This run uses the IHP SG13G2 PDK with a modified .lib file. The gates' delay, capacitance and power values were changed, so the results differ from those of the original IHP SG13G2. The other PDK files (.lef, .gds, wire RC) are unchanged.

$ cat config.mk
export PLATFORM = ihp-sg13g2
export DESIGN_NAME = spi_master_gen_flat
export DESIGN_NICKNAME = d
export VERILOG_FILES = /design/src/rtl/spi_master_gen_if.sv /design/src/rtl/spi_master_gen.sv /design/src/flat_wrapper.sv
export SDC_FILE = /design/constraint.sdc
export NUM_CORES = 1
export LEC_CHECK = 0
export BUFFER_PORTS_ARGS = -buffer_cell sg13g2_buf_2
export CORE_ASPECT_RATIO = 1.4
export CORE_MARGIN = 24
export CORE_UTILIZATION = 53
export DETAILED_ROUTE_END_ITERATION = 16
export GPL_ROUTABILITY_DRIVEN = 0
export LIB_FILES = /design/modified/sg13g2_stdcell_typ_1p20V_25C.lib
export MAX_ROUTING_LAYER = Metal4
export PLACE_DENSITY = 0.78
export SKIP_CTS_REPAIR_TIMING = 1
export SYNTH_ARGS = -nofsm -noshare
export SYNTH_HDL_FRONTEND = slang
export SYNTH_SLANG_ARGS = --single-unit
$ cat constraint.sdc
create_clock -name clkin -period 3.44 [get_ports clkin]
set_clock_uncertainty 0.2 [all_clocks]
set_input_delay 0.172 -clock clkin [delete_from_list [all_inputs] [get_ports clkin]]
set_output_delay 0.172 -clock clkin [all_outputs]
set_load 0.01 [all_outputs]
$ cat src/rtl/spi_master_gen_if.sv
// rtl/spi_master_gen_if.sv - command bus between the register block and the SPI master
interface spi_master_gen_if #(
    parameter int DATA_W = 16
) ();
    localparam int NB_W = $clog2(DATA_W + 1);

    logic              go;
    logic [DATA_W-1:0] data_i;
    logic [NB_W-1:0]   nbits;
    logic              busy;
    logic              done;
    logic [DATA_W-1:0] data_o;

    modport master (output go, data_i, nbits, input busy, done, data_o);
    modport slave  (input go, data_i, nbits, output busy, done, data_o);
endinterface

$ cat src/rtl/spi_master_gen.sv
// rtl/spi_master_gen.sv - SPI master, 1..DATA_W bit words, four modes, MSB/LSB first, auto/manual CS
module spi_master_gen #(
    parameter int DATA_W = 16,
    parameter int DIV_W  = 8,
    parameter int CS_N   = 4,
    localparam int SEL_W = (CS_N > 1) ? $clog2(CS_N) : 1
) (
  input  logic              clkin,
  input  logic              rst,
  input  logic              cpol,
  input  logic              cpha,
  input  logic              lsb_first,
  input  logic              cs_pol,
  input  logic              auto_cs,
  input  logic              cs_man,
  input  logic [SEL_W-1:0]  cs_sel,
  input  logic [DIV_W-1:0]  clk_div,
  spi_master_gen_if.slave   bus,
  output logic              sclk,
  output logic              mosi,
  input  logic              miso,
  output logic [CS_N-1:0]   cs
);
  localparam int NB_W = $clog2(DATA_W + 1);

  localparam logic [1:0] IDLE  = 2'd0;
  localparam logic [1:0] SETUP = 2'd1;
  localparam logic [1:0] SHIFT = 2'd2;
  localparam logic [1:0] HOLD  = 2'd3;

  logic [1:0]        state;
  logic [DATA_W-1:0] tx_s;
  logic [DATA_W-1:0] rx;
  logic [DATA_W-1:0] data_o_r;
  logic [DATA_W-1:0] rx_bit;
  logic [NB_W-1:0]   n_s;
  logic [NB_W-1:0]   n_in;
  logic [NB_W-1:0]   cur_bit;
  logic [NB_W-1:0]   rx_pos;
  logic [NB_W:0]     half;
  logic [DIV_W-1:0]  div_s;
  logic [DIV_W-1:0]  div_cnt;
  logic [SEL_W-1:0]  sel_s;
  logic [SEL_W-1:0]  sel_now;
  logic              cpol_s, cpha_s, lsb_s, auto_s, pol_s;
  logic              sclk_r, mosi_r, done_r;
  logic              tick, last_bit, cs_on, pol_now;

  // Wire bit k of a word in transmit order (k=0 is the first bit on the line).
  function automatic logic pick(input logic [DATA_W-1:0] w, input logic [NB_W-1:0] n,
                                input logic lsb, input logic [NB_W-1:0] k);
    logic [NB_W-1:0]   p;
    logic [DATA_W-1:0] sh;
    p  = lsb ? k : n - k - NB_W'(1);
    sh = w >> p;
    return sh[0];
  endfunction

  assign n_in     = (bus.nbits == '0 || bus.nbits > NB_W'(DATA_W)) ? NB_W'(DATA_W) : bus.nbits;
  assign cur_bit  = half[NB_W:1];
  assign tick     = (div_cnt == div_s);
  assign last_bit = half[0] && (cur_bit == n_s - NB_W'(1));
  assign rx_pos   = lsb_s ? cur_bit : n_s - cur_bit - NB_W'(1);
  assign rx_bit   = {{(DATA_W-1){1'b0}}, miso} << rx_pos;

  always_ff @(posedge clkin or posedge rst) begin
    if (rst) begin
      state    <= IDLE;
      tx_s     <= '0;
      rx       <= '0;
      data_o_r <= '0;
      n_s      <= '0;
      half     <= '0;
      div_s    <= '0;
      div_cnt  <= '0;
      sel_s    <= '0;
      cpol_s   <= 1'b0;
      cpha_s   <= 1'b0;
      lsb_s    <= 1'b0;
      auto_s   <= 1'b0;
      pol_s    <= 1'b0;
      sclk_r   <= 1'b0;
      mosi_r   <= 1'b0;
      done_r   <= 1'b0;
    end else begin
      done_r <= 1'b0;
      case (state)
        IDLE: begin
          if (bus.go) begin
            state   <= SETUP;
            tx_s    <= bus.data_i;
            n_s     <= n_in;
            cpol_s  <= cpol;
            cpha_s  <= cpha;
            lsb_s   <= lsb_first;
            div_s   <= clk_div;
            sel_s   <= cs_sel;
            auto_s  <= auto_cs;
            pol_s   <= cs_pol;
            div_cnt <= '0;
            half    <= '0;
            rx      <= '0;
            sclk_r  <= cpol;
            // Mode 0/2 slaves sample on the first edge, so bit 0 must already be on the line.
            mosi_r  <= cpha ? 1'b0 : pick(bus.data_i, n_in, lsb_first, '0);
          end
        end
        SETUP: begin
          if (tick) begin
            div_cnt <= '0;
            state   <= SHIFT;
          end else begin
            div_cnt <= div_cnt + DIV_W'(1);
          end
        end
        SHIFT: begin
          if (tick) begin
            div_cnt <= '0;
            half    <= half + (NB_W+1)'(1);
            if (!half[0]) begin
              sclk_r <= ~cpol_s;
              if (!cpha_s) rx <= rx | rx_bit;
              else         mosi_r <= pick(tx_s, n_s, lsb_s, cur_bit);
            end else begin
              sclk_r <= cpol_s;
              if (cpha_s)         rx <= rx | rx_bit;
              else if (!last_bit) mosi_r <= pick(tx_s, n_s, lsb_s, cur_bit + NB_W'(1));
              if (last_bit) state <= HOLD;
            end
          end else begin
            div_cnt <= div_cnt + DIV_W'(1);
          end
        end
        default: begin
          if (tick) begin
            div_cnt  <= '0;
            state    <= IDLE;
            data_o_r <= rx;
            done_r   <= 1'b1;
          end else begin
            div_cnt <= div_cnt + DIV_W'(1);
          end
        end
      endcase
    end
  end

  // Manual CS stays live at all times; polarity and line index are frozen while busy.
  always_comb begin
    cs_on   = 1'b0;
    pol_now = cs_pol;
    sel_now = cs_sel;
    if (state == IDLE) begin
      cs_on = !auto_cs && cs_man;
    end else begin
      pol_now = pol_s;
      sel_now = sel_s;
      cs_on   = auto_s ? 1'b1 : cs_man;
    end
    cs = {CS_N{~pol_now}};
    if (cs_on) cs = cs ^ (CS_N'(1) << sel_now);
  end

  assign sclk       = (state == IDLE) ? cpol : sclk_r;
  assign mosi       = (state == IDLE) ? 1'b0 : mosi_r;
  assign bus.busy   = (state != IDLE);
  assign bus.done   = done_r;
  assign bus.data_o = data_o_r;
endmodule
$ cat src/flat_wrapper.sv
// flat-port wrapper written by rule: the top's interface ports become plain ports
module spi_master_gen_flat 
#(
    parameter int DATA_W = 16,
    parameter int DIV_W  = 8,
    parameter int CS_N   = 4,
    localparam int SEL_W = (CS_N > 1) ? $clog2(CS_N) : 1
)
  (clkin, rst, cpol, cpha, lsb_first, cs_pol, auto_cs, cs_man, cs_sel, clk_div, sclk, mosi, miso, cs, bus_go, bus_data_i, bus_nbits, bus_busy, bus_done, bus_data_o);
  spi_master_gen_if #(.DATA_W(DATA_W)) bus_i ();
  input  logic clkin;
  input  logic rst;
  input  logic cpol;
  input  logic cpha;
  input  logic lsb_first;
  input  logic cs_pol;
  input  logic auto_cs;
  input  logic cs_man;
  input  logic [SEL_W-1:0] cs_sel;
  input  logic [DIV_W-1:0] clk_div;
  output logic sclk;
  output logic mosi;
  input  logic miso;
  output logic [CS_N-1:0] cs;
  input wire logic [$bits(bus_i.go)-1:0] bus_go;
  input wire logic [$bits(bus_i.data_i)-1:0] bus_data_i;
  input wire logic [$bits(bus_i.nbits)-1:0] bus_nbits;
  output wire logic [$bits(bus_i.busy)-1:0] bus_busy;
  output wire logic [$bits(bus_i.done)-1:0] bus_done;
  output wire logic [$bits(bus_i.data_o)-1:0] bus_data_o;
  assign bus_i.go = bus_go;
  assign bus_i.data_i = bus_data_i;
  assign bus_i.nbits = bus_nbits;
  assign bus_busy = bus_i.busy;
  assign bus_done = bus_i.done;
  assign bus_data_o = bus_i.data_o;
  spi_master_gen #(.DATA_W(DATA_W), .DIV_W(DIV_W), .CS_N(CS_N)) u_core (.clkin(clkin), .rst(rst), .cpol(cpol), .cpha(cpha), .lsb_first(lsb_first), .cs_pol(cs_pol), .auto_cs(auto_cs), .cs_man(cs_man), .cs_sel(cs_sel), .clk_div(clk_div), .bus(bus_i), .sclk(sclk), .mosi(mosi), .miso(miso), .cs(cs));
endmodule
$ cat ihp-sg13g2_excerpts/config.mk
# From ihp-sg13g2/config.mk (excerpt)
# The design's config.mk overrides what is set with ?=.
export DONT_USE_CELLS += \
sg13g2_lgcp_1 \
sg13g2_sighold \
sg13g2_slgcp_1 \
sg13g2_dfrbp_2
export CORE_MARGIN ?= 17.5
export PLACE_DENSITY ?= 0.65
export MIN_ROUTING_LAYER    ?= Metal2
export MAX_ROUTING_LAYER    ?= Metal5
$ cat ihp-sg13g2_excerpts/tech.lef
# From ihp-sg13g2/lef/sg13g2_tech.lef (excerpt)
LAYER Metal1
  TYPE ROUTING ;
  DIRECTION HORIZONTAL ;
  PITCH 0.42 ;
  WIDTH 0.16 ;
END Metal1
LAYER Metal2
  TYPE ROUTING ;
  DIRECTION VERTICAL ;
  PITCH 0.48 ;
  WIDTH 0.20 ;
END Metal2
LAYER Metal3
  TYPE ROUTING ;
  DIRECTION HORIZONTAL ;
  PITCH 0.42 ;
  WIDTH 0.20 ;
END Metal3
LAYER Metal4
  TYPE ROUTING ;
  DIRECTION VERTICAL ;
  PITCH 0.48 ;
  WIDTH 0.20 ;
END Metal4
LAYER Metal5
  TYPE ROUTING ;
  DIRECTION HORIZONTAL ;
  PITCH 0.42 ;
  WIDTH 0.20 ;
END Metal5
# From ihp-sg13g2/lef/sg13g2_stdcell.lef (excerpt)
SITE CoreSite
  CLASS CORE ;
  SIZE 0.48 BY 3.78 ;
END CoreSite
$ cat ihp-sg13g2_excerpts/setRC.tcl
# From ihp-sg13g2/setRC.tcl (excerpt)
# Resistance in kohm and capacitance in pF, per um of wire. Final timing uses extracted values instead.
set_layer_rc -layer Metal2 -resistance 2.53519E-03 -capacitance 1.69121E-04
set_layer_rc -layer Metal3 -resistance 1.54329E-03 -capacitance 1.82832E-04
set_layer_rc -layer Metal4 -resistance 6.31424E-04 -capacitance 1.66454E-04
set_layer_rc -layer Metal5 -resistance 6.84051E-04 -capacitance 8.57431E-05
set_wire_rc -signal -resistance 2.07259E-03 -capacitance 1.73072E-04
set_wire_rc -clock -resistance 2.48603E-03 -capacitance 1.44812E-04
$ cat ihp-sg13g2_excerpts/modified/cells.lib
/* modified .lib: these are not the original PDK's values */
/* An excerpt, not the whole library; the values are the modified ones that the flow read. It holds,
   for a selection of cell families, the type with the most total area after synthesis (run 1). It
   also covers part of the worst setup path after synthesis (run 1). Some of that path's arcs have
   their delay table, with only the index points near the path's slews and loads. Of an arc's
   conditions, only those that set its delay on the path are kept. Further tables are examples, with
   their first few index points only. Other cells, attributes and tables are omitted. */
/* /design/modified/sg13g2_stdcell_typ_1p20V_25C.lib (modified) */
library (sg13g2_stdcell_typ_1p20V_25C) {
  delay_model : table_lookup;
  capacitive_load_unit (1,pf);
  leakage_power_unit : "1pW";
  time_unit : "1ns";
  voltage_unit : "1V";
  nom_voltage : 1.2;
  power_lut_template (POWER_7x7ds1) {
    variable_1 : input_transition_time;
    variable_2 : total_output_net_capacitance;
  }
  lu_table_template (TIMING_DELAY_7x7ds1) {
    variable_1 : input_net_transition;
    variable_2 : total_output_net_capacitance;
  }
  power_lut_template (passive_POWER_7x1ds1) {
    variable_1 : input_transition_time;
  }
  cell (sg13g2_a221oi_1) {
    area : 14.5152;
    cell_leakage_power : 186.27;
    pin (Y) {
      direction : "output";
      function : "!((A1*A2)+(B1*B2)+C1)";
      max_capacitance : 0.3;
      timing () {
        related_pin : "B1";
        timing_sense : negative_unate;
        timing_type : combinational;
        when : "(A1 * !A2 * B2 * !C1)";
        cell_rise (TIMING_DELAY_7x7ds1) {
          index_1 ("0.0186, 0.0966");
          index_2 ("0.001, 0.0234");
          values ( \
            "0.13361, 0.414725", \
            "0.170947, 0.45633" \
          );
        }
      }
    }
    pin (A1) {
      direction : "input";
      capacitance : 0.00370819;
    }
    pin (A2) {
      direction : "input";
      capacitance : 0.00375309;
    }
    pin (B1) {
      direction : "input";
      capacitance : 0.00365566;
    }
    pin (B2) {
      direction : "input";
      capacitance : 0.00377574;
    }
    pin (C1) {
      direction : "input";
      capacitance : 0.00356988;
    }
  }
  cell (sg13g2_and2_1) {
    area : 9.072;
    cell_leakage_power : 181.645;
    pin (X) {
      direction : "output";
      function : "(A*B)";
      max_capacitance : 0.3;
      timing () {
        related_pin : "A";
        timing_sense : positive_unate;
        timing_type : combinational;
        cell_rise (TIMING_DELAY_7x7ds1) {
          index_1 ("0.0186, 0.0966, 0.174");
          index_2 ("0.001, 0.0234");
          values ( \
            "0.0848608, 0.172905", \
            "0.126064, 0.215354", \
            "0.153102, 0.24345" \
          );
        }
      }
    }
    pin (A) {
      direction : "input";
      capacitance : 0.00249171;
    }
    pin (B) {
      direction : "input";
      capacitance : 0.0024854;
    }
  }
  cell (sg13g2_buf_1) {
    area : 7.2576;
    cell_leakage_power : 129.071;
    pin (X) {
      direction : "output";
      function : "A";
      max_capacitance : 0.3;
    }
    pin (A) {
      direction : "input";
      capacitance : 0.00233129;
    }
  }
  cell (sg13g2_buf_16) {
    area : 45.36;
    pin (X) {
      direction : "output";
      function : "A";
      max_capacitance : 4.8;
      timing () {
        related_pin : "A";
        timing_sense : positive_unate;
        timing_type : combinational;
        cell_rise (TIMING_DELAY_7x7ds1) {
          index_1 ("0.0966, 0.174");
          index_2 ("0.001, 0.3744");
          values ( \
            "0.0917378, 0.1654", \
            "0.115665, 0.191304" \
          );
        }
      }
    }
    pin (A) {
      direction : "input";
      capacitance : 0.0175614;
    }
  }
  cell (sg13g2_dfrbpq_1) {
    area : 48.9888;
    cell_leakage_power : 510.516;
    pin (Q) {
      direction : "output";
      function : "IQ";
      max_capacitance : 0.3;
      timing () {
        related_pin : "CLK";
        timing_sense : non_unate;
        timing_type : rising_edge;
        cell_rise (TIMING_DELAY_7x7ds1) {
          index_1 ("0.0186, 0.0966, 0.174");
          index_2 ("0.001, 0.0234");
          values ( \
            "0.193827, 0.274729", \
            "0.240415, 0.32203", \
            "0.272244, 0.35371" \
          );
        }
      }
    }
    pin (CLK) {
      direction : "input";
      capacitance : 0.00318513;
      internal_power () {
        rise_power (passive_POWER_7x1ds1) {
          index_1 ("0.0186, 0.0966, 0.174");
          values ( \
            "0.00872697, 0.0084218, 0.00844265" \
          );
        }
      }
    }
    pin (D) {
      direction : "input";
      capacitance : 0.00163256;
    }
    pin (RESET_B) {
      direction : "input";
      capacitance : 0.00584966;
    }
    ff (IQ,IQN) {
      clear : "RESET_B'";
      clocked_on : "CLK";
      next_state : "D";
    }
  }
  cell (sg13g2_inv_1) {
    area : 5.4432;
    cell_leakage_power : 105.845;
    pin (Y) {
      direction : "output";
      function : "!(A)";
      max_capacitance : 0.3;
      timing () {
        related_pin : "A";
        timing_sense : negative_unate;
        timing_type : combinational;
        cell_rise (TIMING_DELAY_7x7ds1) {
          index_1 ("0.0186, 0.0966, 0.174");
          index_2 ("0.001, 0.0234, 0.039");
          values ( \
            "0.031464, 0.129892, 0.19605", \
            "0.0609451, 0.19489, 0.263683", \
            "0.0756727, 0.246376, 0.323193" \
          );
        }
      }
    }
    pin (A) {
      direction : "input";
      capacitance : 0.00263805;
    }
  }
  cell (sg13g2_mux2_1) {
    area : 18.144;
    cell_leakage_power : 266.046;
    pin (X) {
      direction : "output";
      function : "(!S*A0)+(S*A1)";
      max_capacitance : 0.3;
      internal_power () {
        related_pin : "S";
        rise_power (POWER_7x7ds1) {
          index_1 ("0.0186, 0.0966");
          index_2 ("0.001, 0.0234");
          values ( \
            "0.00726142, 0.0075659", \
            "0.00718834, 0.00747738" \
          );
        }
      }
    }
    pin (A0) {
      direction : "input";
      capacitance : 0.00311422;
    }
    pin (A1) {
      direction : "input";
      capacitance : 0.00323076;
    }
    pin (S) {
      direction : "input";
      capacitance : 0.00565635;
    }
  }
  cell (sg13g2_mux4_1) {
    area : 38.1024;
    pin (X) {
      direction : "output";
      function : "(A0*(!S0*!S1))+(A1*(S0*!S1))+(A2*(!S0*S1))+(A3*(S0*S1))";
      max_capacitance : 0.3;
      timing () {
        related_pin : "A2";
        timing_sense : positive_unate;
        timing_type : combinational;
        cell_rise (TIMING_DELAY_7x7ds1) {
          index_1 ("0.0966, 0.174, 0.3294");
          index_2 ("0.001, 0.0234");
          values ( \
            "0.32808, 0.478199", \
            "0.380709, 0.53271", \
            "0.464591, 0.62225" \
          );
        }
      }
    }
    pin (A0) {
      direction : "input";
      capacitance : 0.00311629;
    }
    pin (A1) {
      direction : "input";
      capacitance : 0.00309091;
    }
    pin (A2) {
      direction : "input";
      capacitance : 0.00311478;
    }
    pin (A3) {
      direction : "input";
      capacitance : 0.00318395;
    }
    pin (S0) {
      direction : "input";
      capacitance : 0.00923863;
    }
    pin (S1) {
      direction : "input";
      capacitance : 0.00562022;
    }
  }
  cell (sg13g2_nand2_1) {
    area : 7.2576;
    cell_leakage_power : 69.0588;
    pin (Y) {
      direction : "output";
      function : "!(A*B)";
      max_capacitance : 0.3;
    }
    pin (A) {
      direction : "input";
      capacitance : 0.00300137;
    }
    pin (B) {
      direction : "input";
      capacitance : 0.00309724;
    }
  }
  cell (sg13g2_nand2b_1) {
    area : 9.072;
    pin (Y) {
      direction : "output";
      function : "!(!A_N*B)";
      max_capacitance : 0.3;
      timing () {
        related_pin : "A_N";
        timing_sense : positive_unate;
        timing_type : combinational;
        cell_rise (TIMING_DELAY_7x7ds1) {
          index_1 ("0.0186, 0.0966, 0.174");
          index_2 ("0.001, 0.0234");
          values ( \
            "0.0651124, 0.146954", \
            "0.106801, 0.189356", \
            "0.133094, 0.216404" \
          );
        }
      }
    }
    pin (A_N) {
      direction : "input";
      capacitance : 0.00233187;
    }
    pin (B) {
      direction : "input";
      capacitance : 0.00314638;
    }
  }
  cell (sg13g2_nor2_1) {
    area : 7.2576;
    cell_leakage_power : 87.8989;
    pin (Y) {
      direction : "output";
      function : "!(A+B)";
      max_capacitance : 0.3;
      timing () {
        related_pin : "A";
        timing_sense : negative_unate;
        timing_type : combinational;
        cell_rise (TIMING_DELAY_7x7ds1) {
          index_1 ("0.0186, 0.0966, 0.174");
          index_2 ("0.001, 0.0234, 0.039");
          values ( \
            "0.0599855, 0.247271, 0.375655", \
            "0.0938232, 0.291777, 0.420593", \
            "0.112209, 0.33061, 0.461069" \
          );
        }
      }
    }
    pin (A) {
      direction : "input";
      capacitance : 0.00249336;
    }
    pin (B) {
      direction : "input";
      capacitance : 0.00239363;
    }
  }
  cell (sg13g2_o21ai_1) {
    area : 9.072;
    cell_leakage_power : 176.03;
    pin (Y) {
      direction : "output";
      function : "!((A1+A2)*B1)";
      max_capacitance : 0.3;
      timing () {
        related_pin : "A2";
        timing_sense : negative_unate;
        timing_type : combinational;
        cell_fall (TIMING_DELAY_7x7ds1) {
          index_1 ("0.0186, 0.0966");
          index_2 ("0.001, 0.0234");
          values ( \
            "0.0656684, 0.223234", \
            "0.104485, 0.281797" \
          );
        }
      }
      internal_power () {
        related_pin : "B1";
        rise_power (POWER_7x7ds1) {
          index_1 ("0.0186, 0.0966");
          index_2 ("0.001, 0.0234");
          values ( \
            "0.00150174, 0.00195714", \
            "0.00136574, 0.00174785" \
          );
        }
      }
    }
    pin (A1) {
      direction : "input";
      capacitance : 0.00387728;
    }
    pin (A2) {
      direction : "input";
      capacitance : 0.00384169;
    }
    pin (B1) {
      direction : "input";
      capacitance : 0.00369107;
    }
  }
  cell (sg13g2_or4_1) {
    area : 14.5152;
    cell_leakage_power : 112.939;
    pin (X) {
      direction : "output";
      function : "(A+B+C+D)";
      max_capacitance : 0.3;
      timing () {
        related_pin : "A";
        timing_sense : positive_unate;
        timing_type : combinational;
        cell_rise (TIMING_DELAY_7x7ds1) {
          index_1 ("0.0186, 0.0966");
          index_2 ("0.001, 0.0234");
          values ( \
            "0.104027, 0.211274", \
            "0.17037, 0.277382" \
          );
        }
      }
    }
    pin (A) {
      direction : "input";
      capacitance : 0.00269136;
    }
    pin (B) {
      direction : "input";
      capacitance : 0.00259704;
    }
    pin (C) {
      direction : "input";
      capacitance : 0.00256297;
    }
    pin (D) {
      direction : "input";
      capacitance : 0.00247758;
    }
  }
  cell (sg13g2_xnor2_1) {
    area : 14.5152;
    cell_leakage_power : 202.558;
    pin (Y) {
      direction : "output";
      function : "!(A^B)";
      max_capacitance : 0.3;
      timing () {
        related_pin : "A";
        timing_sense : non_unate;
        timing_type : combinational;
        cell_rise (TIMING_DELAY_7x7ds1) {
          index_1 ("0.0186, 0.0966, 0.174");
          index_2 ("0.001, 0.0234");
          values ( \
            "0.0658193, 0.225562", \
            "0.0991447, 0.264485", \
            "0.119847, 0.298104" \
          );
        }
      }
    }
    pin (A) {
      direction : "input";
      capacitance : 0.00646506;
    }
    pin (B) {
      direction : "input";
      capacitance : 0.00585156;
    }
  }
}
Results with the modified .lib:
* Word-level counts from Yosys, hierarchy flattened
Cells that the tools add are included.
Storage, ports and cells: register bits 87, bits of input ports 41, output and inout bits 24, logic and storage cells 111
Operators by class: add/sub/neg operators 9, order comparisons 1, equality and inequality tests 14, shift-type cells 5, muxes and demuxes 44, bitwise gates (word level) 5, reduce and logical (&&, ||, !) cells 16
Operator list (number):
- $mux W16 | 5
- $shr A16 B5 Y1 | 3
- $pmux W16 S2 | 1
- $mux W8 | 3
- $mux W5 | 4
- $sub A5 B1 Y5 const B | 4
- $mux W1 | 17
- $or A16 B16 Y16 | 1
- $shl A1 B5 Y16 | 1
- $mux W2 | 7
- $mux W6 | 2
- $pmux W6 S2 | 1
- $reduce_and A6 Y1 | 2
- $sub A5 B5 Y5 | 2
- $add A8 B1 Y8 const B | 1
- $eq A8 B8 Y1 | 1
- $ne A2 B1 Y1 const B | 4
- $add A6 B1 Y6 const B | 1
- $ne A3 B2 Y1 const B | 2
- $ne A3 B3 Y1 const B | 2
- $pmux W2 S3 | 1
- $reduce_bool A2 Y1 | 3
- $add A5 B1 Y5 const B | 1
- $eq A5 B5 Y1 | 1
- 19 further kinds | 24

* Depth between registers and ports, before layout
Gate-level depths: netlist (run 1).
word-level depth 10, mapped depth 10, mapped depth without buffers 9

* Least setup slack after synthesis (run 1)
No wires, ideal clock.
path kind flip-flop to flip-flop, start register u_core.n_s[1], end register u_core.mosi_r, library setup time 164 ps, data arrival time 2203 ps, required time 3076 ps, setup slack 872 ps, stages on the path, launching flop included 10, path buffers 2, cells stage by stage dfrbpq_1 -> buf_16 -> nand2b_1 -> o21ai_1 -> a221oi_1 -> buf_2 -> mux2_2 -> a221oi_1 -> mux4_1 -> o21ai_1
Between the ends: longest elaborated chain between the ends 9, elaborated cells between the ends (all ways) 19, those cells by class add/sub: 5; eq/ne: 2; shift: 2; mux: 8; reduce/logical: 2
Ends and longest elaborated chain:
- from (decl) | RTL line spi_master_gen.sv:36 | logic [NB_W-1:0] n_s;
- from (signal assigned) | RTL line spi_master_gen.sv:92 | n_s <= n_in;
- $sub A5 B5 Y5 | RTL line spi_master_gen.sv:54 | p = lsb ? k : n - k - NB_W'(1);
- $sub A5 B1 Y5 | RTL line spi_master_gen.sv:54
- $mux W5 | RTL line spi_master_gen.sv:54
- $shr A16 B5 Y1 | RTL line spi_master_gen.sv:55 | sh = w >> p;
- $mux W1 | RTL line spi_master_gen.sv:127 | else if (!last_bit) mosi_r <= pick(tx_s, n_s, lsb_s, cur_bit + NB_W'(1));
- $mux W1 | RTL line spi_master_gen.sv:126 | if (cpha_s) rx <= rx | rx_bit;
- $mux W1 | RTL line spi_master_gen.sv:120 | if (!half[0]) begin
- $mux W1 | RTL line spi_master_gen.sv:117 | if (tick) begin
- $pmux W1 S2 | RTL line spi_master_gen.sv:87 | case (state)
- to (signal assigned) | RTL line spi_master_gen.sv:105 | mosi_r <= cpha ? 1'b0 : pick(bus.data_i, n_in, lsb_first, '0);
- to (signal assigned) | RTL line spi_master_gen.sv:123 | else mosi_r <= pick(tx_s, n_s, lsb_s, cur_bit);
- to (signal assigned) | RTL line spi_master_gen.sv:127
- to (decl) | RTL line spi_master_gen.sv:46 | logic sclk_r, mosi_r, done_r;
Parallel ways exist; a longest one is shown, timed or not. The select of a mux whose other input is x is not followed. A chain may end at the register's enable or synchronous reset.

* Worst setup path after layout (run 1)
start register u_core.lsb_s, end register u_core.mosi_r
Between the ends: longest elaborated chain between the ends 7, elaborated cells between the ends (all ways) 10, those cells by class shift: 2; mux: 8
Ends and longest elaborated chain:
- from (decl) | RTL line spi_master_gen.sv:45 | logic cpol_s, cpha_s, lsb_s, auto_s, pol_s;
- from (signal assigned) | RTL line spi_master_gen.sv:95 | lsb_s <= lsb_first;
- $mux W5 | RTL line spi_master_gen.sv:54
- $shr A16 B5 Y1 | RTL line spi_master_gen.sv:55
- $mux W1 | RTL line spi_master_gen.sv:127
- $mux W1 | RTL line spi_master_gen.sv:126
- $mux W1 * | RTL line spi_master_gen.sv:120
- $mux W1 * | RTL line spi_master_gen.sv:117
- $pmux W1 S2 * | RTL line spi_master_gen.sv:87
Mark *: on every way between the ends. The rest lies on a longest branch, timed or not. The select of a mux whose other input is x is not followed.

* Cells and area after synthesis (run 1), for the excerpt's cell types
Instances and area:
- dfrbpq_1 | number 87, area of all instances 4262.0 um^2
- mux2_1 | number 47, area of all instances 852.8 um^2
- o21ai_1 | number 61, area of all instances 553.4 um^2
- xnor2_1 | number 34, area of all instances 493.5 um^2
- nand2_1 | number 58, area of all instances 420.9 um^2
- mux4_1 | number 7, area of all instances 266.7 um^2
- nor2_1 | number 36, area of all instances 261.3 um^2
- buf_1 | number 29, area of all instances 210.5 um^2
- a221oi_1 | number 14, area of all instances 203.2 um^2
- nand2b_1 | number 17, area of all instances 154.2 um^2
- and2_1 | number 12, area of all instances 108.9 um^2
- inv_1 | number 19, area of all instances 103.4 um^2
- buf_16 | number 2, area of all instances 90.7 um^2
- or4_1 | number 3, area of all instances 43.5 um^2
- other types (24) | number 125, area of all instances 1444.0 um^2
- all cells | number 551, area of all instances 9469.1 um^2

* Cell delays on the worst setup path before layout (run 1)
No wires, ideal clock.
Start of the path: path kind flip-flop to flip-flop, clock arrival at the launching flip-flop 0.0000 ns
Arc by arc:
- dfrbpq_1 | timing arc CLK -> Q, edge in and out rise -> rise, slew at the input 0.0000 ns, fanout 1, load capacitance 0.0179 pF, cell delay 0.2435 ns, output arrival 0.2435 ns
- buf_16 | timing arc A -> X, edge in and out rise -> rise, slew at the input 0.1015 ns, fanout 7, load capacitance 0.0353 pF, cell delay 0.1000 ns, output arrival 0.3435 ns
- nand2b_1 | timing arc A_N -> Y, edge in and out rise -> rise, slew at the input 0.0260 ns, fanout 1, load capacitance 0.0041 pF, cell delay 0.0802 ns, output arrival 0.4237 ns
- o21ai_1 | timing arc A2 -> Y, edge in and out rise -> fall, slew at the input 0.0552 ns, fanout 1, load capacitance 0.0037 pF, cell delay 0.1038 ns, output arrival 0.5275 ns
- a221oi_1 | timing arc B1 -> Y, edge in and out fall -> rise, slew at the input 0.0739 ns, fanout 3, load capacitance 0.0141 pF, cell delay 0.3264 ns, output arrival 0.8538 ns
- buf_2 | timing arc A -> X, edge in and out rise -> rise, slew at the input 0.3404 ns, fanout 10, load capacitance 0.0570 pF, cell delay 0.2409 ns, output arrival 1.0947 ns
- mux2_2 | timing arc S -> X, edge in and out rise -> fall, slew at the input 0.1254 ns, fanout 1, load capacitance 0.0037 pF, cell delay 0.3829 ns, output arrival 1.4777 ns
- a221oi_1 | timing arc A2 -> Y, edge in and out fall -> rise, slew at the input 0.0708 ns, fanout 1, load capacitance 0.0032 pF, cell delay 0.2215 ns, output arrival 1.6992 ns
- mux4_1 | timing arc A2 -> X, edge in and out rise -> rise, slew at the input 0.1559 ns, fanout 1, load capacitance 0.0040 pF, cell delay 0.3886 ns, output arrival 2.0878 ns
- o21ai_1 | timing arc A1 -> Y, edge in and out rise -> fall, slew at the input 0.0765 ns, fanout 1, load capacitance 0.0016 pF, cell delay 0.1155 ns, output arrival 2.2033 ns
At the end point: data arrival time 2.2033 ns, required time 3.0757 ns, setup slack 0.8724 ns

Results with the modified .lib:
==> results of run 1 <==
==> cells by family after synthesis <==
logic type      after synthesis  share of synthesized area (%)
compound gates              113                           12.1
xor+xnor                     40                           6.13
buf+inv                      64                           6.36
flops                        87                           45.0
mux                          61                           13.3
simple gates                186                           17.1
==> final timing paths <==
check                             start         endpoint  slack [ps]  cells past startpoint
min in group asynchronous           rst     u_core.pol_s         150                      2
min                          clk_div[4]  u_core.div_s[4]         -20                      2
max reg2reg                u_core.lsb_s    u_core.mosi_r         290                      8
max in group asynchronous           rst    u_core.n_s[4]        2160                      5
max                        u_core.lsb_s    u_core.mosi_r         290                      8
min reg2reg                u_core.rx[8]     u_core.rx[8]         190                      2
==> sequential cells by signal (all words and copies together) (netlist names) <==
register / flops
u_core.cpol_s: 1
u_core.mosi_r: 1
u_core.sel_s: 2
u_core.half: 6
u_core.lsb_s: 1
u_core.auto_s: 1
u_core.sclk_r: 1
u_core.n_s: 5
u_core.pol_s: 1
u_core.state: 2
u_core.rx: 16
u_core.div_s: 8
u_core.bus.data_o: 16
u_core.div_cnt: 8
u_core.cpha_s: 1
u_core.bus.done: 1
u_core.tx_s: 16
==> cell usage after synthesis (8+ instances only) <==
master	instances	area [sq um]
sg13g2_a21o_1	8	102
sg13g2_a21oi_1	22	200
sg13g2_a221oi_1	14	203
sg13g2_and2_1	12	109
sg13g2_buf_1	29	210
sg13g2_dfrbpq_1	87	4260
sg13g2_inv_1	19	103
sg13g2_mux2_1	47	853
sg13g2_nand2_1	58	421
sg13g2_nand2b_1	17	154
sg13g2_nand3_1	13	118
sg13g2_nand4_1	12	131
sg13g2_nor2_1	36	261
sg13g2_nor2b_1	9	81.6
sg13g2_o21ai_1	61	553
sg13g2_xnor2_1	34	494
==> critical path, cell delays in order (launching register included) <==
cell and delay [ps]:
sg13g2_dfrbpq_1 270, sg13g2_nor2_2 150, sg13g2_xnor2_1 250, sg13g2_xnor2_1 600
sg13g2_mux4_1 670, sg13g2_and2_2 160, sg13g2_a221oi_1 130, sg13g2_mux4_1 410
sg13g2_o21ai_1 150
==> metal layers <==
metal,up-vias,GRT usage (%),routed length [um]
Metal2,1965,20.6,10400
Metal4,0,0.287,890
Metal5,-,-,0
Metal1,2220,-,-
Metal3,135,9.62,6680
==> metrics by stage <==
stage,util (%),power (mW)
after floorplan,-,2.59
after global placement,56.6,2.79
after detailed placement,56.6,2.85
after CTS,61.7,3.65
after global routing,64.4,3.87
final,64.4,3.65
==> area by class of cell <==
cell class,instances,area [sq um],area share (%)
inverter,23,136,1.21
clock buffer,26,880,7.82
sequential,87,4260,37.9
multi-input combinational,400,4600,40.9
timing repair buffer,136,1370,12.2
==> power by group through the flow <==
stage          clock, mW  sequential (mW)  combinational (mW)
2_1_floorplan          0             1.55                1.04
3_3_place_gp           0             1.61                1.19
3_5_place_dp           0             1.62                1.24
4_1_cts            0.800             1.61                1.24
5_1_grt            0.838             1.64                1.40
6_report           0.785             1.61                1.26
==> impl_metrics.csv, run 1 <==
group,metric,value,unit
pwr,peakVddDrop,14.5,mV
global_route,maximum_number_of_pins_on_one_net_before_global_route_repair,17,
final_layout,areaGrowthSynthToFinish,18.8,%
sta,accumulated_negative_setup_slack,0,ps
logic_synthesis,mappedNetlistNets,592,
final_layout,antenna_cells,0,
sta,hold_viol_final,1,
final_layout,design_area,0.0113,sq mm
place,io_buffers,64,
final_layout,layout.nets,706,
sta,fanout_violations,1,
final_layout,fin_cells,672,
global_route,antenna_violations_before_repair,0,
global_route,wire_length_of_the_first_global_routing_pass,27700,um
route,wl,18000,um
worst_setup_path,worst-endpoint-arrival,3080,ps
logic_synthesis,yosys_warnings,1,
die,chipWidth,161,um
worst_setup_path,worst-path-max-fanout,7,
pwr,seq_power_share,44.0,%
global_route,grt_overflow_total,0,
sta,finalCriticalPeriod,3150,ps
pwr,powerDensity,325,mW/mm^2
route,detail_route.iter0.violations,245,
place,placement.setup.worst_slack,285,ps
sta,slew_headroom,73.7,%
clock_network,tritoncts,"done",
pwr,clock_power_share,21.5,%
die,rows,41,
sta,maxSlewViolCount,0,
sta,tightest_pin_transition,660,ps
die,effective_utilization_at_floorplan,54.2,%
route,drt-pass1-iter-count,5,
route,routed_via_density,6.43,
logic_synthesis,synth_area_per_cell,17.2,sq um
sta,finalSetupViolations,0,
sta,post-route-period-util,91.6,%
place,post_detail_place_hpwl,14100,um
clock_network,numCtsBuffers,17,
pwr,power.static_leakage,433,nW
route,route.antenna.remaining_nets,0,
sta,post-route-worst-setup-slack,289,ps
final_layout,commonest_non_fill_non_tap_cell_in_the_layout,"sg13g2_dfrbpq_1",
route,detail_route.wl_per_cell,26.8,um
worst_setup_path,critical_path.startpoint_type,"register",
die,core_area,0.0175,sq mm
clock_network,clk_latency,300,ps
global_route,vias_in_the_first_global_route,4216,
pwr,comb_power_share,34.6,%
logic_synthesis,ys_seq_elements,87,
final_layout,fraction_of_final_layout_cells_sized_beyond_drive_strength_1,16.8,%
clock_network,cts_root_buf,"sg13g2_buf_8",
final_layout,fill_cells,816,
place,numPlacedInstances,617,
outcome,failed_checks,"hold timing, fanout limit",
logic_synthesis,ys.flop_type,"sg13g2_dfrbpq_1",
worst_setup_path,critPathRequiredTime,3370,ps
clock_network,htreeDepth,4,
pwr,power.share.switching,33.7,%
die,design.portCount,65,
pwr,switchingPower,1.23,mW
sta,max_freq,317,MHz
clock_network,clock_path_buffers,2,
clock_network,cts.reportedPaths.clkPinSlew,30,ps
logic_synthesis,synthDistinctLibCells,38,
worst_setup_path,criticalPathCategory,"register to register",
final_layout,final_cell_mix,"sg13g2_dfrbpq_1 (87), sg13g2_buf_2 (65), sg13g2_o21ai_1 (61)",
pwr,internal-power,2.42,mW
clock_network,clkSinkCount,87,
worst_hold_path,holdCritPathClass,"input pin to register",
logic_synthesis,synth_seq_area_share,45.0,%
sta,timing.hold.ws,-15.2,ps
global_route,groute.usage.overall,10.1,%
logic_synthesis,netlist_instances,551,
place,placedInstanceArea,0.00990,sq mm
route,drc,0,
die,die-area,0.0332,sq mm
job,max_cap_violations,0,
sta,rsz0062_at_grt,"false",
logic_synthesis,synth.cell_area,0.00947,sq mm
route,dr_total_vias,4320,
worst_setup_path,kind_of_end_point_of_the_critical_path,"register",
outcome,outcome,"finished, violations left",
die,fp.dieH,206,um
die,tap_cells,0,
(Power assumes the default switching activity.)
==> inputs of run 2 (changes only) <==
--- a/config.mk
+++ b/config.mk
@@ -8,12 +8,11 @@
 export BUFFER_PORTS_ARGS = -buffer_cell sg13g2_buf_2
 export CORE_ASPECT_RATIO = 1.4
 export CORE_MARGIN = 24
-export CORE_UTILIZATION = 53
+export CORE_UTILIZATION = 24
 export DETAILED_ROUTE_END_ITERATION = 16
 export GPL_ROUTABILITY_DRIVEN = 0
 export LIB_FILES = /design/modified/sg13g2_stdcell_typ_1p20V_25C.lib
 export MAX_ROUTING_LAYER = Metal4
-export PLACE_DENSITY = 0.78
 export SKIP_CTS_REPAIR_TIMING = 1
 export SYNTH_ARGS = -nofsm -noshare
 export SYNTH_HDL_FRONTEND = slang
Results with the modified .lib:
==> impl_metrics.csv, run 2 (synthesis gave the netlist of run 1 again) <==
group,metric,value,unit
worst_setup_path,kind_of_end_point_of_the_critical_path,"register",
worst_setup_path,critical_path.startpoint_type,"register",
place,placement.setup.worst_slack,266,ps
final_layout,areaGrowthSynthToFinish,18.9,%
sta,slew_headroom,74.9,%
sta,tightest_pin_transition,629,ps
clock_network,clk_latency,300,ps
clock_network,tritoncts,"done",
place,io_buffers,64,
global_route,gr-max-usage-layer,"Metal2",
clock_network,numCtsBuffers,17,
final_layout,final_cell_mix,"sg13g2_dfrbpq_1 (87), sg13g2_buf_2 (64), sg13g2_o21ai_1 (61)",
worst_hold_path,holdCritPathClass,"input pin to register",
worst_setup_path,critPathRequiredTime,3380,ps
outcome,failed_checks,"hold timing, fanout limit",
global_route,maximum_number_of_pins_on_one_net_before_global_route_repair,17,
global_route,grt_overflow_total,0,
die,core_area,0.0386,sq mm
sta,max_freq,316,MHz
pwr,switchingPower,1.21,mW
pwr,comb_power_share,34.4,%
die,effective_utilization_at_floorplan,24.5,%
sta,fanout_violations,1,
final_layout,fin_cells,672,
global_route,grt_util_metal2,10.5,%
pwr,seq_power_share,44.0,%
die,tap_cells,0,
worst_setup_path,worst-endpoint-arrival,3100,ps
clock_network,clock_path_buffers,2,
die,fp.dieH,283,um
route,wl,18200,um
place,post_detail_place_hpwl,14700,um
sta,post-route-period-util,91.9,%
clock_network,cts.reportedPaths.clkPinSlew,30,ps
die,die-area,0.0611,sq mm
job,max_cap_violations,0,
route,drt-pass1-iter-count,5,
route,dr_total_vias,4121,
place,numPlacedInstances,616,
sta,accumulated_negative_setup_slack,0,ps
final_layout,layout.nets,706,
route,detail_route.wl_per_cell,27.1,um
final_layout,fill_cells,2578,
global_route,antenna_violations_before_repair,0,
clock_network,cts_root_buf,"sg13g2_buf_8",
global_route,groute.usage.overall,5.65,%
die,chipWidth,216,um
final_layout,commonest_non_fill_non_tap_cell_in_the_layout,"sg13g2_dfrbpq_1",
sta,rsz0062_at_grt,"false",
route,route.antenna.remaining_nets,0,
pwr,powerDensity,323,mW/mm^2
route,detail_route.iter0.violations,218,
route,drc,0,
die,design.portCount,65,
global_route,global_route.usage.metal4,0.00711,%
route,routed_via_density,6.13,
sta,finalCriticalPeriod,3160,ps
sta,maxSlewViolCount,0,
pwr,peakVddDrop,2.30,mV
worst_setup_path,worst-path-max-fanout,7,
pwr,internal-power,2.42,mW
clock_network,clkSinkCount,87,
sta,post-route-worst-setup-slack,279,ps
worst_setup_path,worst_r2r_path_depth,8,
worst_setup_path,cp-startpoint,"u_core.lsb_s",
global_route,groute.layer.metal3.usage,6.27,%
worst_setup_path,reg2reg_from,"u_core.lsb_s",
pwr,clock_power_share,21.6,%
worst_hold_path,holdPathStages,2,
outcome,outcome,"finished, violations left",
sta,timing.hold.ws,-13.4,ps
worst_setup_path,criticalPathCategory,"register to register",
global_route,wire_length_of_the_first_global_routing_pass,28000,um
final_layout,antenna_cells,0,
pwr,power.share.switching,33.3,%
pwr,power.static_leakage,1470,nW
clock_network,htreeDepth,4,
sta,hold_viol_final,1,
sta,finalSetupViolations,0,
final_layout,fraction_of_final_layout_cells_sized_beyond_drive_strength_1,16.7,%
worst_hold_path,hp-start,"bus_data_i[0]",
die,rows,61,
global_route,vias_in_the_first_global_route,4164,
[run 2: cell count changes in the layout (fill, tap and decap cells not counted)]
cell                  change
sg13g2_buf_2              -1
sg13g2_dlygate4sd3_1      +1
[run 2: cell type report]
type	instances	area, sq um	share of cell area (%)
Multi-Input combinational cell	400	4600	40.9
Timing Repair Buffer	136	1380	12.2
Clock buffer	26	880	7.82
Sequential cell	87	4260	37.9
Inverter	23	136	1.21
[run 2: worst max-delay path, cell delays in order, from the launching register on]
cell	delay, ps
sg13g2_dfrbpq_1	270
sg13g2_nor2_2	150
sg13g2_xnor2_1	260
sg13g2_xnor2_1	600
sg13g2_mux4_1	670
sg13g2_and2_2	150
sg13g2_a221oi_1	140
sg13g2_mux4_1	420
sg13g2_o21ai_1	130
[run 2: power by group through the flow]
stage               clock, mW  sequential, mW  combinational (mW)
global placement            0            1.61                1.22
finish                  0.787            1.60                1.25
CTS                     0.807            1.61                1.24
global route            0.850            1.64                1.38
floorplan                   0            1.55                1.04
detailed placement          0            1.62                1.23
[run 2: through the flow]
| step | instance area (sq um) | utilization, % | total power [mW] | hold slack [ps] |
|---|---|---|---|---|
| floorplan | 9470 | - | 2.59 | 119 |
| global placement | 9890 | 25.6 | 2.83 | 176 |
| detailed placement | 9890 | 25.6 | 2.85 | 185 |
| CTS | 10800 | 27.9 | 3.65 | -87.3 |
| global route | 11300 | 29.1 | 3.87 | 6.20 |
| finish | 11300 | 29.1 | 3.64 | -13.4 |
[run 2: per-layer routing]
metal   part of all wire, %  vias up  wire [um]
Metal4                  3.9        0        708
Metal2                   54     1810       9930
Metal1                    -     2222          -
Metal5                    0        -          0
Metal3                   42       89       7580
[run 2: worst paths after layout]
check	to	slack (ps)
max in group asynchronous	u_core.tx_s[2]	2010
worst min register to register	u_core.rx[1]	190
min in group asynchronous	u_core.bus.data_o[12]	160
worst min-delay path	u_core.tx_s[0]	-10
worst max-delay path	u_core.mosi_r	280
worst max register to register	u_core.mosi_r	280
